==> src/rtl/pipeline_control_pkg.sv <==
// Shared encodings for the MIPS pipeline control unit: opcodes, ALU codes,
// control-bundle field offsets, bubble values and the MUL hold state type.
package pipeline_control_pkg;

  localparam int ALU_CODE_W = 3;

  // Opcodes of the instruction sitting in ID
  localparam logic [5:0] add_op  = 6'h20;
  localparam logic [5:0] sub_op  = 6'h22;
  localparam logic [5:0] mul_op  = 6'h1C;
  localparam logic [5:0] and_op  = 6'h24;
  localparam logic [5:0] or_op   = 6'h25;
  localparam logic [5:0] addi_op = 6'h08;
  localparam logic [5:0] lw_op   = 6'h23;
  localparam logic [5:0] sw_op   = 6'h2B;
  localparam logic [5:0] beq_op  = 6'h04;
  localparam logic [5:0] j_op    = 6'h02;

  // ALU operation codes; zero is reserved so a bubble never looks like ADD
  localparam logic [ALU_CODE_W-1:0] add_alu = 3'd1;
  localparam logic [ALU_CODE_W-1:0] sub_alu = 3'd2;
  localparam logic [ALU_CODE_W-1:0] mul_alu = 3'd3;
  localparam logic [ALU_CODE_W-1:0] and_alu = 3'd4;
  localparam logic [ALU_CODE_W-1:0] or_alu  = 3'd5;

  // Bundle field offsets: ex {ALUop, ALUsrc, RegDst}, mem {MEM_cs, MEM_we},
  // wb {Reg_we, MemToReg}
  localparam int EX_REGDST_BIT   = 0;
  localparam int EX_ALUSRC_BIT   = 1;
  localparam int EX_ALUOP_LSB    = 2;
  localparam int MEM_WE_BIT      = 0;
  localparam int MEM_CS_BIT      = 1;
  localparam int WB_MEMTOREG_BIT = 0;
  localparam int WB_REGWE_BIT    = 1;

  localparam logic [1:0] mem_bubble = 2'b00;
  localparam logic [1:0] wb_bubble  = 2'b00;

  typedef enum logic {
    RUN      = 1'b0,
    MUL_HOLD = 1'b1
  } mul_state_e;

  function automatic logic is_load(input logic [1:0] mem_ctrl);
    return mem_ctrl[MEM_CS_BIT] & ~mem_ctrl[MEM_WE_BIT];
  endfunction

endpackage

==> src/rtl/pipeline_control_if.sv <==
// ID-stage instruction fields in, stall/redirect controls and the
// per-stage control bundles out.
interface pipeline_control_if #(
  parameter int ALUOP_W    = 3,
  parameter int REG_ADDR_W = 5
);
  logic [5:0]            op_i;
  logic                  is_equal_i;
  logic [REG_ADDR_W-1:0] id_rs_i;
  logic [REG_ADDR_W-1:0] id_rt_i;
  logic                  pc_write_o;
  logic                  ifid_write_o;
  logic                  ifid_flush_o;
  logic                  jump_o;
  logic                  branch_o;
  logic [ALUOP_W+1:0]    ex_ctrl_o;
  logic [1:0]            mem_ctrl_o;
  logic [1:0]            wb_ctrl_o;
  logic                  mul_busy_o;

  modport master (
    output op_i, is_equal_i, id_rs_i, id_rt_i,
    input  pc_write_o, ifid_write_o, ifid_flush_o, jump_o, branch_o,
           ex_ctrl_o, mem_ctrl_o, wb_ctrl_o, mul_busy_o
  );

  modport slave (
    input  op_i, is_equal_i, id_rs_i, id_rt_i,
    output pc_write_o, ifid_write_o, ifid_flush_o, jump_o, branch_o,
           ex_ctrl_o, mem_ctrl_o, wb_ctrl_o, mul_busy_o
  );
endinterface

==> src/rtl/pipeline_control_decoder.sv <==
// Pure combinational opcode decode into the EX/MEM/WB control bundles.
// Anything not recognised (including J and BEQ) decodes to an all-zero bubble.
module control_decoder
  import pipeline_control_pkg::*;
#(
  parameter int ALUOP_W = 3
) (
  input  logic [5:0]         op,
  output logic [ALUOP_W+1:0] ex_ctrl,
  output logic [1:0]         mem_ctrl,
  output logic [1:0]         wb_ctrl,
  output logic               is_mul
);

  // Bundle lookup; defaults give the bubble
  always_comb begin
    ex_ctrl  = '0;
    mem_ctrl = mem_bubble;
    wb_ctrl  = wb_bubble;
    is_mul   = 1'b0;
    case (op)
      add_op, sub_op, mul_op, and_op, or_op: begin
        ex_ctrl[EX_REGDST_BIT]  = 1'b1;
        wb_ctrl[WB_REGWE_BIT]   = 1'b1;
        case (op)
          sub_op:  ex_ctrl[EX_ALUOP_LSB +: ALUOP_W] = ALUOP_W'(sub_alu);
          mul_op:  ex_ctrl[EX_ALUOP_LSB +: ALUOP_W] = ALUOP_W'(mul_alu);
          and_op:  ex_ctrl[EX_ALUOP_LSB +: ALUOP_W] = ALUOP_W'(and_alu);
          or_op:   ex_ctrl[EX_ALUOP_LSB +: ALUOP_W] = ALUOP_W'(or_alu);
          default: ex_ctrl[EX_ALUOP_LSB +: ALUOP_W] = ALUOP_W'(add_alu);
        endcase
        is_mul = (op == mul_op);
      end
      addi_op: begin
        ex_ctrl[EX_ALUOP_LSB +: ALUOP_W] = ALUOP_W'(add_alu);
        ex_ctrl[EX_ALUSRC_BIT]           = 1'b1;
        wb_ctrl[WB_REGWE_BIT]            = 1'b1;
      end
      lw_op: begin
        ex_ctrl[EX_ALUOP_LSB +: ALUOP_W] = ALUOP_W'(add_alu);
        ex_ctrl[EX_ALUSRC_BIT]           = 1'b1;
        mem_ctrl[MEM_CS_BIT]             = 1'b1;
        wb_ctrl[WB_REGWE_BIT]            = 1'b1;
        wb_ctrl[WB_MEMTOREG_BIT]         = 1'b1;
      end
      sw_op: begin
        ex_ctrl[EX_ALUOP_LSB +: ALUOP_W] = ALUOP_W'(add_alu);
        ex_ctrl[EX_ALUSRC_BIT]           = 1'b1;
        mem_ctrl[MEM_CS_BIT]             = 1'b1;
        mem_ctrl[MEM_WE_BIT]             = 1'b1;
      end
      default: ;
    endcase
  end

endmodule

==> src/rtl/pipeline_control.sv <==
// Pipeline control unit: ID decode, ID/EX -> EX/MEM -> MEM/WB control
// registers, load-use stall, multi-cycle MUL hold and ID-stage BEQ/J redirect.
//
// state    | meaning
// RUN      | pipeline advancing normally
// MUL_HOLD | MUL in EX: ID/EX frozen, bubbles into EX/MEM, PC/IF-ID stalled
//
// The MUL is entered into MUL_HOLD on the edge that loads it into ID/EX and
// stays there MUL_LATENCY-1 cycles; it then spends one ordinary RUN cycle in
// EX and moves into EX/MEM on the following edge, so it occupies EX for
// MUL_LATENCY cycles in total.
module pipeline_control
  import pipeline_control_pkg::*;
#(
  parameter int ALUOP_W     = 3,
  parameter int REG_ADDR_W  = 5,
  parameter int MUL_LATENCY = 3
) (
  input  logic               clk_i,
  input  logic               rst_i,
  pipeline_control_if.slave  bus
);

  localparam int CNT_W = (MUL_LATENCY > 1) ? $clog2(MUL_LATENCY) : 1;

  logic [ALUOP_W+1:0]    dec_ex;
  logic [1:0]            dec_mem;
  logic [1:0]            dec_wb;
  logic                  dec_is_mul;

  logic [ALUOP_W+1:0]    idex_ex;
  logic [1:0]            idex_mem;
  logic [1:0]            idex_wb;
  logic [REG_ADDR_W-1:0] idex_rt;
  logic [1:0]            exmem_mem;
  logic [1:0]            exmem_wb;
  logic [1:0]            memwb_wb;

  mul_state_e            state, state_nxt;
  logic [CNT_W-1:0]      cnt, cnt_nxt;

  logic                  mul_hold;
  logic                  load_stall;
  logic                  stall;
  logic                  jump;
  logic                  branch;

  control_decoder #(.ALUOP_W(ALUOP_W)) u_decoder (
    .op       (bus.op_i),
    .ex_ctrl  (dec_ex),
    .mem_ctrl (dec_mem),
    .wb_ctrl  (dec_wb),
    .is_mul   (dec_is_mul)
  );

  // Hazard detection and ID-stage redirect; any stall suppresses the redirect
  always_comb begin
    mul_hold   = (state == MUL_HOLD);
    load_stall = !mul_hold && is_load(idex_mem) && (idex_rt != '0) &&
                 ((idex_rt == bus.id_rs_i) || (idex_rt == bus.id_rt_i));
    stall      = mul_hold || load_stall;
    jump       = 1'b0;
    branch     = 1'b0;
    if (!stall) begin
      jump   = (bus.op_i == j_op);
      branch = (bus.op_i == beq_op) && bus.is_equal_i;
    end
  end

  assign bus.pc_write_o   = !stall;
  assign bus.ifid_write_o = !stall;
  assign bus.jump_o       = jump;
  assign bus.branch_o     = branch;
  assign bus.ifid_flush_o = jump || branch;
  assign bus.mul_busy_o   = mul_hold;
  assign bus.ex_ctrl_o    = idex_ex;
  assign bus.mem_ctrl_o   = exmem_mem;
  assign bus.wb_ctrl_o    = memwb_wb;

  // MUL hold next-state: down-counter with terminal count at 1
  always_comb begin
    state_nxt = state;
    cnt_nxt   = cnt;
    case (state)
      RUN: begin
        if (!stall && dec_is_mul && (MUL_LATENCY > 1)) begin
          state_nxt = MUL_HOLD;
          cnt_nxt   = CNT_W'(MUL_LATENCY - 1);
        end
      end
      MUL_HOLD: begin
        cnt_nxt = cnt - CNT_W'(1);
        if (cnt == CNT_W'(1)) state_nxt = RUN;
      end
      default: state_nxt = RUN;
    endcase
  end

  // MUL hold state register
  always_ff @(posedge clk_i or posedge rst_i) begin
    if (rst_i) begin
      state <= RUN;
      cnt   <= '0;
    end else begin
      state <= state_nxt;
      cnt   <= cnt_nxt;
    end
  end

  // Control pipeline registers: ID/EX freezes under MUL hold and takes a
  // bubble on a load-use stall; EX/MEM takes bubbles while the MUL is held
  always_ff @(posedge clk_i or posedge rst_i) begin
    if (rst_i) begin
      idex_ex   <= '0;
      idex_mem  <= mem_bubble;
      idex_wb   <= wb_bubble;
      idex_rt   <= '0;
      exmem_mem <= mem_bubble;
      exmem_wb  <= wb_bubble;
      memwb_wb  <= wb_bubble;
    end else begin
      memwb_wb <= exmem_wb;
      if (mul_hold) begin
        exmem_mem <= mem_bubble;
        exmem_wb  <= wb_bubble;
      end else begin
        exmem_mem <= idex_mem;
        exmem_wb  <= idex_wb;
        if (load_stall) begin
          idex_ex  <= '0;
          idex_mem <= mem_bubble;
          idex_wb  <= wb_bubble;
          idex_rt  <= '0;
        end else begin
          idex_ex  <= dec_ex;
          idex_mem <= dec_mem;
          idex_wb  <= dec_wb;
          idex_rt  <= bus.id_rt_i;
        end
      end
    end
  end

endmodule

==> src/flat_wrapper.sv <==
// flat-port wrapper written by rule: the top's interface ports become plain ports
module pipeline_control_flat import pipeline_control_pkg::*;
#(
  parameter int ALUOP_W     = 3,
  parameter int REG_ADDR_W  = 5,
  parameter int MUL_LATENCY = 3
)
  (clk_i, rst_i, bus_op_i, bus_is_equal_i, bus_id_rs_i, bus_id_rt_i, bus_pc_write_o, bus_ifid_write_o, bus_ifid_flush_o, bus_jump_o, bus_branch_o, bus_ex_ctrl_o, bus_mem_ctrl_o, bus_wb_ctrl_o, bus_mul_busy_o);
  pipeline_control_if #(.ALUOP_W(ALUOP_W), .REG_ADDR_W(REG_ADDR_W)) bus_i ();
  input  logic clk_i;
  input  logic rst_i;
  input wire logic [$bits(bus_i.op_i)-1:0] bus_op_i;
  input wire logic [$bits(bus_i.is_equal_i)-1:0] bus_is_equal_i;
  input wire logic [$bits(bus_i.id_rs_i)-1:0] bus_id_rs_i;
  input wire logic [$bits(bus_i.id_rt_i)-1:0] bus_id_rt_i;
  output wire logic [$bits(bus_i.pc_write_o)-1:0] bus_pc_write_o;
  output wire logic [$bits(bus_i.ifid_write_o)-1:0] bus_ifid_write_o;
  output wire logic [$bits(bus_i.ifid_flush_o)-1:0] bus_ifid_flush_o;
  output wire logic [$bits(bus_i.jump_o)-1:0] bus_jump_o;
  output wire logic [$bits(bus_i.branch_o)-1:0] bus_branch_o;
  output wire logic [$bits(bus_i.ex_ctrl_o)-1:0] bus_ex_ctrl_o;
  output wire logic [$bits(bus_i.mem_ctrl_o)-1:0] bus_mem_ctrl_o;
  output wire logic [$bits(bus_i.wb_ctrl_o)-1:0] bus_wb_ctrl_o;
  output wire logic [$bits(bus_i.mul_busy_o)-1:0] bus_mul_busy_o;
  assign bus_i.op_i = bus_op_i;
  assign bus_i.is_equal_i = bus_is_equal_i;
  assign bus_i.id_rs_i = bus_id_rs_i;
  assign bus_i.id_rt_i = bus_id_rt_i;
  assign bus_pc_write_o = bus_i.pc_write_o;
  assign bus_ifid_write_o = bus_i.ifid_write_o;
  assign bus_ifid_flush_o = bus_i.ifid_flush_o;
  assign bus_jump_o = bus_i.jump_o;
  assign bus_branch_o = bus_i.branch_o;
  assign bus_ex_ctrl_o = bus_i.ex_ctrl_o;
  assign bus_mem_ctrl_o = bus_i.mem_ctrl_o;
  assign bus_wb_ctrl_o = bus_i.wb_ctrl_o;
  assign bus_mul_busy_o = bus_i.mul_busy_o;
  pipeline_control #(.ALUOP_W(ALUOP_W), .REG_ADDR_W(REG_ADDR_W), .MUL_LATENCY(MUL_LATENCY)) u_core (.clk_i(clk_i), .rst_i(rst_i), .bus(bus_i));
endmodule
==> config.mk <==
export PLATFORM = asap7
export DESIGN_NAME = pipeline_control_flat
export DESIGN_NICKNAME = d
export VERILOG_FILES = /design/src/rtl/pipeline_control_pkg.sv /design/src/rtl/pipeline_control_if.sv /design/src/rtl/pipeline_control_decoder.sv /design/src/rtl/pipeline_control.sv /design/src/flat_wrapper.sv
export SDC_FILE = /design/constraint.sdc
export NUM_CORES = 1
export LEC_CHECK = 0
export BUFFER_PORTS_ARGS = -buffer_cell BUFx2_ASAP7_75t_R
export CORE_ASPECT_RATIO = 1.5
export CORE_MARGIN = 3
export CORE_UTILIZATION = 50
export CORNER = WC
export DETAILED_ROUTE_END_ITERATION = 10
export PLACE_DENSITY = 0.83
export SLEW_MARGIN = 15
export SYNTH_ARGS = -nofsm -noshare
export SYNTH_HDL_FRONTEND = slang
export SYNTH_SLANG_ARGS = --single-unit
==> constraint.sdc <==
# times in ps, capacitances in fF
create_clock -name clk_i -period 1215 [get_ports clk_i]
set_clock_uncertainty 15 [all_clocks]
set_input_delay 243 -clock clk_i [delete_from_list [all_inputs] [get_ports clk_i]]
set_output_delay 243 -clock clk_i [all_outputs]
set_load 5 [all_outputs]
## Word-level counts from Yosys, hierarchy flattened

Index checks and enable logic that the tools add are counted.

| storage, ports and cells | value |
|---|---|
| register bits | 23 |
| bits in latches | 0 |
| RAM bits | 0 |
| memory bits (read-only) | 0 |
| bits of input ports | 19 |
| output and inout port bits | 15 |
| logic and storage cells | 64 |
| memories | 0 |

| cells by class | value |
|---|---|
| $add $sub $neg | 1 |
| $mul | 0 |
| div/mod/pow operators | 0 |
| magnitude comparators | 0 |
| equal/unequal tests | 14 |
| shift operators | 0 |
| mux-type cells | 22 |
| bitwise logic cells | 3 |
| reductions and logical operators | 15 |

Operators with widths:

| cell | number |
|---|---|
| equality test 6 bit, second input constant | 6 |
| case mux 3 bit (4 select lines) | 1 |
| two-way mux 1 bit | 11 |
| equality test 5 bit | 2 |
| two-way mux 2 bit | 5 |
| two-way mux 5 bit | 2 |
| OR reduction 7 bit | 1 |
| equality test 6 x 2 -> 1 bit, second input constant | 1 |
| equality test 6 x 3 -> 1 bit, second input constant | 1 |
| equality test 6 x 4 -> 1 bit, second input constant | 1 |
| equality test 6 x 5 -> 1 bit, second input constant | 1 |
| case mux 3 bit (2 select lines) | 1 |
| logical AND 1 bit | 5 |
| nonzero test 5 bit | 1 |
| OR reduction 5 bit | 1 |
| case mux 2 bit (2 select lines) | 1 |
| logical OR 1 bit | 3 |
| OR reduction 3 bit | 1 |
| equality test 2 x 1 -> 1 bit, second input constant | 1 |
| zero test 1 bit | 2 |
| inequality test 2 x 1 -> 1 bit, second input constant | 1 |
| NOT 1 bit | 2 |
| case mux 1 bit (2 select lines) | 1 |
| OR reduction 2 bit | 1 |
| 2 further kinds | 2 |

## Logic depth before layout (Yosys ltp)

Gate-level depths: netlist (run 1).

| logic depth | value |
|---|---|
| word-level depth | 10 |
| gate-level depth with buffers | 7 |
| depth with buffers taken out | 5 |

## By module

A second synthesis (run 1) with hierarchy kept.

| unflattened totals | value |
|---|---|
| cells, all modules | 158 |
| area, all modules | 20.310 sq um |

By module, submodules not included:

| module | times used | cells each | area an instance (sq um) | seq. area each (sq um) |
|---|---|---|---|---|
| pipeline_control | 1 | 119 | 16.884 | 8.719 |
| control_decoder | 1 | 39 | 3.426 | 0.000 |

## Worst setup path after synthesis (run 1)

OpenSTA, ideal clock, no wires.

| timing | value |
|---|---|
| path type | input port to output port |
| from | input bus_id_rs_i[0] |
| to | output bus_pc_write_o |
| arrival time | 569.3 ps |
| data required time | 957.0 ps |
| slack | 387.7 ps |
| stages | 7 |
| buffers on the path | 2 |
| cell sequence | XNOR2x2 -> OR5x1 -> AO21x2 -> BUFx6f -> NAND2x1 -> INVx1 -> BUFx2 |

| between the ends | value |
|---|---|
| word-level cells in the longest chain between the ends | 5 |

Ends and longest elaborated chain:

| item | RTL line | text |
|---|---|---|
| from (decl) | flat_wrapper.sv:14 | `input wire logic [$bits(bus_i.id_rs_i)-1:0] bus_id_rs_i;` |
| equality test 5 bit | pipeline_control.sv:60 | `((idex_rt == bus.id_rs_i) \|\| (idex_rt == bus.id_rt_i));` |
| logical OR 1 bit | pipeline_control.sv:60 |  |
| logical AND 1 bit | pipeline_control.sv:59 | `load_stall = !mul_hold && is_load(idex_mem) && (idex_rt != '0) &&` |
| logical OR 1 bit | pipeline_control.sv:61 | `stall = mul_hold \|\| load_stall;` |
| zero test 1 bit | - |  |
| to (decl) | flat_wrapper.sv:16 | `output wire logic [$bits(bus_i.pc_write_o)-1:0] bus_pc_write_o;` |

No other way between the ends.

## Worst setup path in the final report (run 1)

| timing | value |
|---|---|
| from | input bus_id_rt_i[0] |
| to | output bus_branch_o |

| between the ends | value |
|---|---|
| word-level cells in the longest chain between the ends | 5 |

Ends and longest elaborated chain:

| item | RTL line | text |
|---|---|---|
| from (decl) | flat_wrapper.sv:15 | `input wire logic [$bits(bus_i.id_rt_i)-1:0] bus_id_rt_i;` |
| equality test 5 bit | pipeline_control.sv:60 |  |
| logical OR 1 bit | pipeline_control.sv:60 |  |
| logical AND 1 bit | pipeline_control.sv:59 |  |
| logical OR 1 bit | pipeline_control.sv:61 |  |
| two-way mux 1 bit | pipeline_control.sv:64 | `if (!stall) begin` |
| to (decl) | flat_wrapper.sv:20 | `output wire logic [$bits(bus_i.branch_o)-1:0] bus_branch_o;` |

No other way between the ends.

==> results of run 1 <==
-- layout make-up --
class | count | area [um^2] | area share
Clock buffer | 3 | 0.2187 | 0.009102
Clock inverter | 1 | 0.08748 | 0.003641
Inverter | 28 | 1.225 | 0.05097
Multi-Input combinational cell | 82 | 8.719 | 0.3629
Sequential cell | 23 | 8.719 | 0.3629
Tap cell | 54 | 1.575 | 0.06553
Tie cell | 23 | 1.006 | 0.04187
Timing Repair Buffer | 34 | 2.479 | 0.1032
-- layer usage --
| metal | vias up | wire, um | GRT usage |
|---|---|---|---|
| M1 | 547 | - | - |
| M4 | 24 | 61 | 0.02481 |
| M7 | - | 0 | 0 |
| M6 | 0 | 0 | 0 |
| M5 | 2 | 44 | 0.02393 |
| M2 | 747 | 117 | 0.05398 |
| M3 | 79 | 187 | 0.06303 |
-- through the flow --
step / power [mW] / utilization / instance area, um^2
after floorplan: 0.04742 / - / 20.41
after detailed placement: 0.05107 / 0.6479 / 23.72
after CTS: 0.05862 / 0.6563 / 24.03
after global placement: 0.05015 / 0.6479 / 23.72
final: 0.05831 / 0.6563 / 24.03
after global routing: 0.06066 / 0.6563 / 24.03
-- layout by cell type (no fill, tap or decap), types with 5 or more instances in the layout --
cell type	instances
AND3x1	14
AO21x1	14
BUFx2	37
DFFASRHQNx1	23
INVx1	28
NAND2x1	5
NOR2x1	6
OA21x2	5
TIEHIx1	23
XNOR2x2	11
-- cells by family (layout without fill, tap and decap cells) --
group                     after synthesis  count (layout)
and+or+nand+nor                        42              42
buffers and inverters                  36              66
other                                   1              23
xor gates and xnor gates               12              12
DFF                                    23              23
AOI/OAI and AO/OA                      28              28
-- final timing paths --
| check | startpoint | endpoint | slack, ps | cells after the start |
|---|---|---|---|---|
| min in group asynchronous | rst_i | u_core.bus.ex_ctrl_o[1]$_DFFE_PP0N_ | 202 | 3 |
| worst min register to register | u_core.exmem_wb[1]$_DFF_PP0_ | u_core.bus.wb_ctrl_o[1]$_DFF_PP0_ | 53 | 1 |
| max in group asynchronous | rst_i | u_core.idex_rt[1]$_DFFE_PP0N_ | 942 | 3 |
| worst min-delay path | u_core.exmem_wb[1]$_DFF_PP0_ | u_core.bus.wb_ctrl_o[1]$_DFF_PP0_ | 53 | 1 |
| worst max-delay path | bus_id_rt_i[0] | bus_branch_o | 370 | 7 |
| worst max register to register | u_core.bus.mul_busy_o$_DFF_PP0_ | u_core.bus.mul_busy_o$_DFF_PP0_ | 728 | 3 |
-- power breakdown --
group / total (mW) / internal [mW] / leakage [nW] / switching (mW)
Sequential: 0.0239 / 0.0182 / 47.1 / 0.00566
Combinational: 0.0266 / 0.0135 / 175 / 0.0129
Clock: 0.00780 / 0.00236 / 4.24 / 0.00543
-- worst max-delay path, stage by stage --
cell	delay [ps]
BUFx2	23
XNOR2x2	53
OR5x1	73
AO21x2	67
AND4x2	48
AND2x2	33
BUFx2	43
-- flip-flops by register name, summed over array words and instances (netlist names), 2 cells and up --
name,flops
u_core.bus.wb_ctrl_o,2
u_core.idex_rt,5
u_core.idex_wb,2
u_core.exmem_wb,2
u_core.idex_mem,2
u_core.bus.mem_ctrl_o,2
u_core.bus.ex_ctrl_o,5
u_core.cnt,2
==> impl_metrics.tcl, run 1 <==
set metrics [dict create \
    ys_ff_latch 23 \
    max-slew-margin-rel 0.2281 \
    synth-main-ff-cell "DFFASRHQNx1" \
    ys_async_sr_fraction 1.000 \
    crit_type "in2out" \
    synth_cells 142 \
    worst_ep_arrival_time_ps 587 \
    drv_cap 0 \
    first_global_vias 1383 \
    hold_ws_ps 53.03 \
    synth_comb_area_leader "simple AND/OR/NAND/NOR gates" \
    synth_top_area_cell "DFFASRHQNx1" \
    period_share 0.6952 \
    grt_pass1_wl_um 656 \
    yosysMostFrequentCell "INVx1" \
    die_h_um 13.64 \
    core_area_um2 36.61 \
    synth_top_area_share 0.4483 \
    place_ws_ps 371.8 \
    holdBufCountCts 0 \
    ys_top_cells_by_area "DFFASRHQNx1 (45%), XNOR2x2 (9.1%), AND3x1 (6.3%)" \
    dieArea_um2 151.3 \
    run_status "finished, final reports clean" \
    root_buffer "BUFx2" \
    initial_core_util 0.5313 \
    dp_cells 244 \
    ys_types 26 \
    synth_compound_area_frac 0.1462 \
    min_path_type "reg2reg" \
    fin_tns_setup_ps 0 \
    synth_xor_area_frac 0.09895 \
    crit_required_ps 957 \
    insertion_delay_ps 73 \
    ios 34 \
    cts_sinks 23 \
    die_w_um 11.09 \
    via_per_inst 5.641 \
    cts-buffers-inserted 3 \
    avgSynthCellArea_um2 0.1370 \
    synth-simple-area-share 0.2031 \
    finalSetupViolations 0 \
    core.rowCount 27 \
    grt_start_max_net_pins 24 \
    stdcell_count 248 \
    drive_gt1_frac 0.3299 \
    drt-total-wl_um 411 \
    peakVddDrop_mv 1.003 \
    power-per-cell-area_mw_per_mm2 2427 \
    drt-initial-drc-count 38 \
    clk_path_buf_depth 2 \
    n_antenna_cell 0 \
    worst_pin_slew_ps 247.0 \
    fill_cells 206 \
    cts_setup_buffers 0 \
    syn2layout_area_growth_pct 23.54 \
    crit_path_end_kind "output port" \
    period_minus_slack_ps 844.7 \
    layout.nets 214 \
    finalMaxSlewViolations 0 \
    cts_tree "built" \
    yosys_warnings 1 \
    dpl.hpwl_um 347.4 \
    post_cts_resized 0 \
    hold_viol_final 0 \
    vias 1399 \
    mappedNetlistArea_um2 19.45 \
    antenna_left 0 \
    yosys.area_share.adder 0 \
    grt.overflow.total 0 \
    grtUsageTotal 0.03345 \
    drc 0 \
    rsz0062_at_grt "false" \
    max_freq_ghz 1.184 \
    clk_pin_slew_ps 60 \
    setup_slack_ps 370.3 \
    synth.top_cells.by_count "INVx1 (28), DFFASRHQNx1 (23), AND3x1 (14), AO21x1 (14), XNOR2x2 (11)" \
    routabilityCongestion 0.5011 \
    leakagePower_nw 226.8 \
    path_max_fanout 16 \
    setup.worst_path.start_class "input port" \
    ys_seq_area_frac 0.4483 \
    place.port_buffers 33 \
    drt_pass1_iterations 2 \
    post_drt_wl_per_cell_um 1.657 \
    htreeDepth 1 \
]
Note: power is estimated with default switching activity, not from simulation.
==> run 2, diff against run 1 <==
- clock period: 1215 -> 820 ps (I/O delays scaled with it)
==> impl_metrics.tcl, run 2 (synthesized netlist as in run 1, its figures left out) <==
set metrics [dict create \
    final_common_cell "BUFx2" \
    finalMaxSlewViolations 0 \
    power-per-cell-area_mw_per_mm2 3571 \
    hold_viol_final 0 \
    die_h_um 13.64 \
    n_antenna_cell 0 \
    clk_path_buf_depth 2 \
    drc 0 \
    core.rowCount 27 \
    cts-buffers-inserted 3 \
    critPathTopFamily "simple AND/OR/NAND/NOR gates" \
    max-slew-margin-rel 0.3127 \
    grt_pass1_wl_um 628 \
    worst_ep_arrival_time_ps 524 \
    ios 34 \
    crit_slowest_cell "DFFASRHQNx1" \
    layout.nets 215 \
    setup.worst_path.start_class "flop" \
    rsz0062_at_grt "false" \
    clk_pin_slew_ps 56 \
    cts_setup_buffers 0 \
    drt-initial-drc-count 62 \
    holdBufCountCts 0 \
    leakagePower_nw 227.6 \
    grt_start_max_net_pins 24 \
    grtUsageTotal 0.03232 \
    total_power_mw 0.08601 \
    period_share 0.8576 \
    min_path_type "reg2reg" \
    syn2layout_area_growth_pct 23.84 \
    crit_path_max_incr_delay_ps 120 \
    fill_cells 207 \
    htreeDepth 1 \
    via_per_inst 5.651 \
    initial_core_util 0.5313 \
    dieArea_um2 151.3 \
    crit_path_end_kind "output port" \
    place.port_buffers 33 \
    fin_tns_setup_ps 0 \
    crit_required_ps 641 \
    post_cts_resized 0 \
    drive_gt1_frac 0.3333 \
    cts_tree "built" \
    grt.overflow.total 0 \
    worst_pin_slew_ps 219.9 \
    crit_type "reg2out" \
    fin_util 0.6579 \
    root_buffer "BUFx2" \
    path_max_fanout 16 \
    period_minus_slack_ps 703.2 \
    dpl.hpwl_um 337.9 \
    final_cell_mix "BUFx2 (39), INVx1 (28), DFFASRHQNx1 (23), TIEHIx1 (23)" \
    cts_sinks 23 \
    antenna_left 0 \
    path_cells "XNOR2x2, OR5x1, AO21x2, AND4x2, AND2x2, BUFx2" \
    drt-total-wl_um 393 \
    core_area_um2 36.61 \
    max_freq_ghz 1.422 \
    finalSetupViolations 0 \
    drv_cap 0 \
    hold_ws_ps 53.66 \
    vias 1407 \
    die_w_um 11.09 \
    insertion_delay_ps 70 \
    peakVddDrop_mv 1.645 \
    routabilityCongestion 0.5005 \
    run_status "finished, final reports clean" \
    path_buf_inv 1 \
    first_global_vias 1316 \
    post_drt_wl_per_cell_um 1.578 \
    drt_pass1_iterations 2 \
]
[run 2: cell types whose count changed in the layout (fill, tap and decap cells not counted)]
cell	before	now
INVx4	1	0
BUFx2	37	39
[run 2: per-stage QoR]
step	std cells	setup WS [ps]	cell area [um^2]
after floorplan	164	150.7	20.41
after CTS	249	117.9	24.09
final	249	116.8	24.09
after detailed placement	245	136.1	23.79
after global placement	245	142.4	23.79
after global routing	249	99.66	24.09
[run 2: area by class of cell]
cell class,instances,area (um^2),share of cell area
timing repair buffer,35,2.552,0.1059
tap,54,1.575,0.06538
clock buffer,4,0.2916,0.01211
tie,23,1.006,0.04177
multi-input combinational,82,8.719,0.3620
inverter,28,1.225,0.05085
sequential,23,8.719,0.3620
[run 2: where the power goes]
part           leakage (nW)  switching (mW)  internal [mW]
logic                   177          0.0191         0.0202
clock network          3.77         0.00715        0.00387
registers              47.1         0.00843         0.0270
total                   228          0.0347         0.0511
[run 2: path summary, 6_finish.rpt]
kind                            slack [ps]                                   to                     startpoint  depth (start not counted)
worst max-delay path                   117                         bus_branch_o  u_core.idex_rt[0]$_DFFE_PP0N_                          6
worst min-delay path                    54    u_core.bus.wb_ctrl_o[1]$_DFF_PP0_   u_core.exmem_wb[1]$_DFF_PP0_                          1
worst max register to register         359  u_core.bus.ex_ctrl_o[2]$_DFFE_PP0N_  u_core.idex_rt[0]$_DFFE_PP0N_                          5
worst min register to register          54    u_core.bus.wb_ctrl_o[1]$_DFF_PP0_   u_core.exmem_wb[1]$_DFF_PP0_                          1
max in group asynchronous              621        u_core.idex_rt[2]$_DFFE_PP0N_                          rst_i                          3
min in group asynchronous              125    u_core.bus.wb_ctrl_o[1]$_DFF_PP0_                          rst_i                          3
[run 2: per-layer routing]
| metal | GRT usage | wire [um] | vias up |
|---|---|---|---|
| M1 | - | - | 549 |
| M7 | 0 | 0 | - |
| M5 | 0.02474 | 44 | 0 |
| M6 | 0 | 0 | 0 |
| M3 | 0.05560 | 172 | 87 |
| M4 | 0.02534 | 62 | 24 |
| M2 | 0.05561 | 114 | 747 |
==> run 3, diff against run 2 <==
- CELL_PAD_IN_SITES_DETAIL_PLACEMENT: default -> 1
- CELL_PAD_IN_SITES_GLOBAL_PLACEMENT: default -> 2
- CORE_UTILIZATION: 50 -> 38
- PLACE_DENSITY: 0.83 -> 0.94
- clock period: 820 -> 890 ps (I/O delays scaled with it)
==> impl_metrics.tcl, run 3 (synthesized netlist as in run 1, its figures left out) <==
set metrics [dict create \
    worst_ep_arrival_time_ps 527 \
    max-slew-margin-rel 0.3195 \
    antenna_left 0 \
    syn2layout_area_growth_pct 25.04 \
    first_global_vias 1409 \
    power-per-cell-area_mw_per_mm2 3264 \
    cts_sinks 23 \
    dp_cells 253 \
    period_share 0.8085 \
    drv_cap 0 \
    rsz0062_at_grt "false" \
    dieArea_um2 174.8 \
    fin_tns_setup_ps 0 \
    grtUsageTotal 0.03178 \
    grt.overflow.total 0 \
    routabilityCongestion 0.4863 \
    worst_pin_slew_ps 217.7 \
    insertion_delay_ps 70 \
    clk_path_buf_depth 2 \
    drt-total-wl_um 450 \
    drt-initial-drc-count 31 \
    period_minus_slack_ps 719.6 \
    cts_tree "built" \
    placed_cell_area_um2 24.03 \
    core_area_um2 48.36 \
    drt_pass1_iterations 3 \
    cts-buffers-inserted 3 \
    root_buffer "BUFx2" \
    die_w_um 11.84 \
    setup.worst_path.start_class "flop" \
    peakVddDrop_mv 1.525 \
    final_common_cell "BUFx2" \
    min_path_type "reg2reg" \
    htreeDepth 1 \
    crit_required_ps 697 \
    layout.nets 215 \
    crit_path_end_kind "output port" \
    final_cell_mix "BUFx2 (39), INVx1 (28), DFFASRHQNx1 (23), TIEHIx1 (23)" \
    grt_start_max_net_pins 24 \
    stdcell_count 257 \
    wl_m2_um 139 \
    via_per_inst 5.502 \
    cts_setup_buffers 0 \
    hold_viol_final 0 \
    final_area_um2 24.32 \
    leakagePower_nw 227.6 \
    finalMaxSlewViolations 0 \
    vias 1414 \
    core.rowCount 31 \
    dpl.hpwl_um 382.7 \
    holdBufCountCts 0 \
    drive_gt1_frac 0.3333 \
    holdPathStages 1 \
    post_drt_wl_per_cell_um 1.751 \
    fin_util 0.5029 \
    n_antenna_cell 0 \
    max_freq_ghz 1.390 \
    drc 0 \
    run_status "finished, final reports clean" \
    hold_ws_ps 47.93 \
    clk_pin_slew_ps 55 \
    grt_pass1_wl_um 704 \
    post_cts_resized 0 \
    ff2ff_path_depth 5 \
    fill_cells 361 \
    path_max_fanout 16 \
    dr_wl_m3_um 206 \
    initial_core_util 0.4022 \
    place.port_buffers 33 \
    crit_type "reg2out" \
    finalSetupViolations 0 \
    ios 34 \
    die_h_um 14.76 \
    wl_m4_um 53 \
]
## run 3: path summary, 6_finish.rpt
check	startpoint	to	slack, ps
max in group asynchronous	rst_i	u_core.idex_rt[2]$_DFFE_PP0N_	675
worst min register to register	u_core.exmem_wb[0]$_DFF_PP0_	u_core.bus.wb_ctrl_o[0]$_DFF_PP0_	48
min in group asynchronous	rst_i	u_core.bus.wb_ctrl_o[1]$_DFF_PP0_	142
worst max-delay path	u_core.idex_rt[0]$_DFFE_PP0N_	bus_jump_o	170
worst min-delay path	u_core.exmem_wb[0]$_DFF_PP0_	u_core.bus.wb_ctrl_o[0]$_DFF_PP0_	48
worst max register to register	u_core.idex_rt[0]$_DFFE_PP0N_	u_core.bus.ex_ctrl_o[2]$_DFFE_PP0N_	426
## run 3: per-layer routing
metal,vias up,GRT usage,share of wire
M1,549,-,-
M2,774,0.05316,0.31
M3,71,0.06136,0.46
M4,20,0.01757,0.12
M5,0,0.02491,0.11
M6,0,0,0
M7,-,0,0
## run 3: report_power, final
part | internal, mW | switching, mW | total (mW)
clock network | 0.00357 | 0.00666 | 0.0102
registers | 0.0249 | 0.00765 | 0.0326
logic | 0.0186 | 0.0178 | 0.0366
total | 0.0471 | 0.0321 | 0.0794
## run 3: area by class of cell
class | count | area, um^2 | area share
clock buffers | 4 | 0.2916 | 0.01199
inverters | 28 | 1.225 | 0.05036
multi-input cells | 82 | 8.719 | 0.3585
flip-flops and latches | 23 | 8.719 | 0.3585
well taps | 62 | 1.808 | 0.07434
tie cells | 23 | 1.006 | 0.04137
repair buffers | 35 | 2.552 | 0.1049
## run 3: per-stage QoR
stage          power (mW)  setup WS, ps
2_1_floorplan     0.06467         192.7
3_3_place_gp      0.06915         182.6
3_5_place_dp      0.07023         173.2
4_1_cts           0.08027         166.7
5_1_grt           0.08327         151.2
6_report          0.07939         170.4
## run 3: worst max-delay path, cell delays in order (launching register included)
cell	delay [ps]
DFFASRHQNx1	119
XNOR2x2	67
OR5x1	74
AO21x2	70
AND4x2	49
AND2x2	32
BUFx2	42
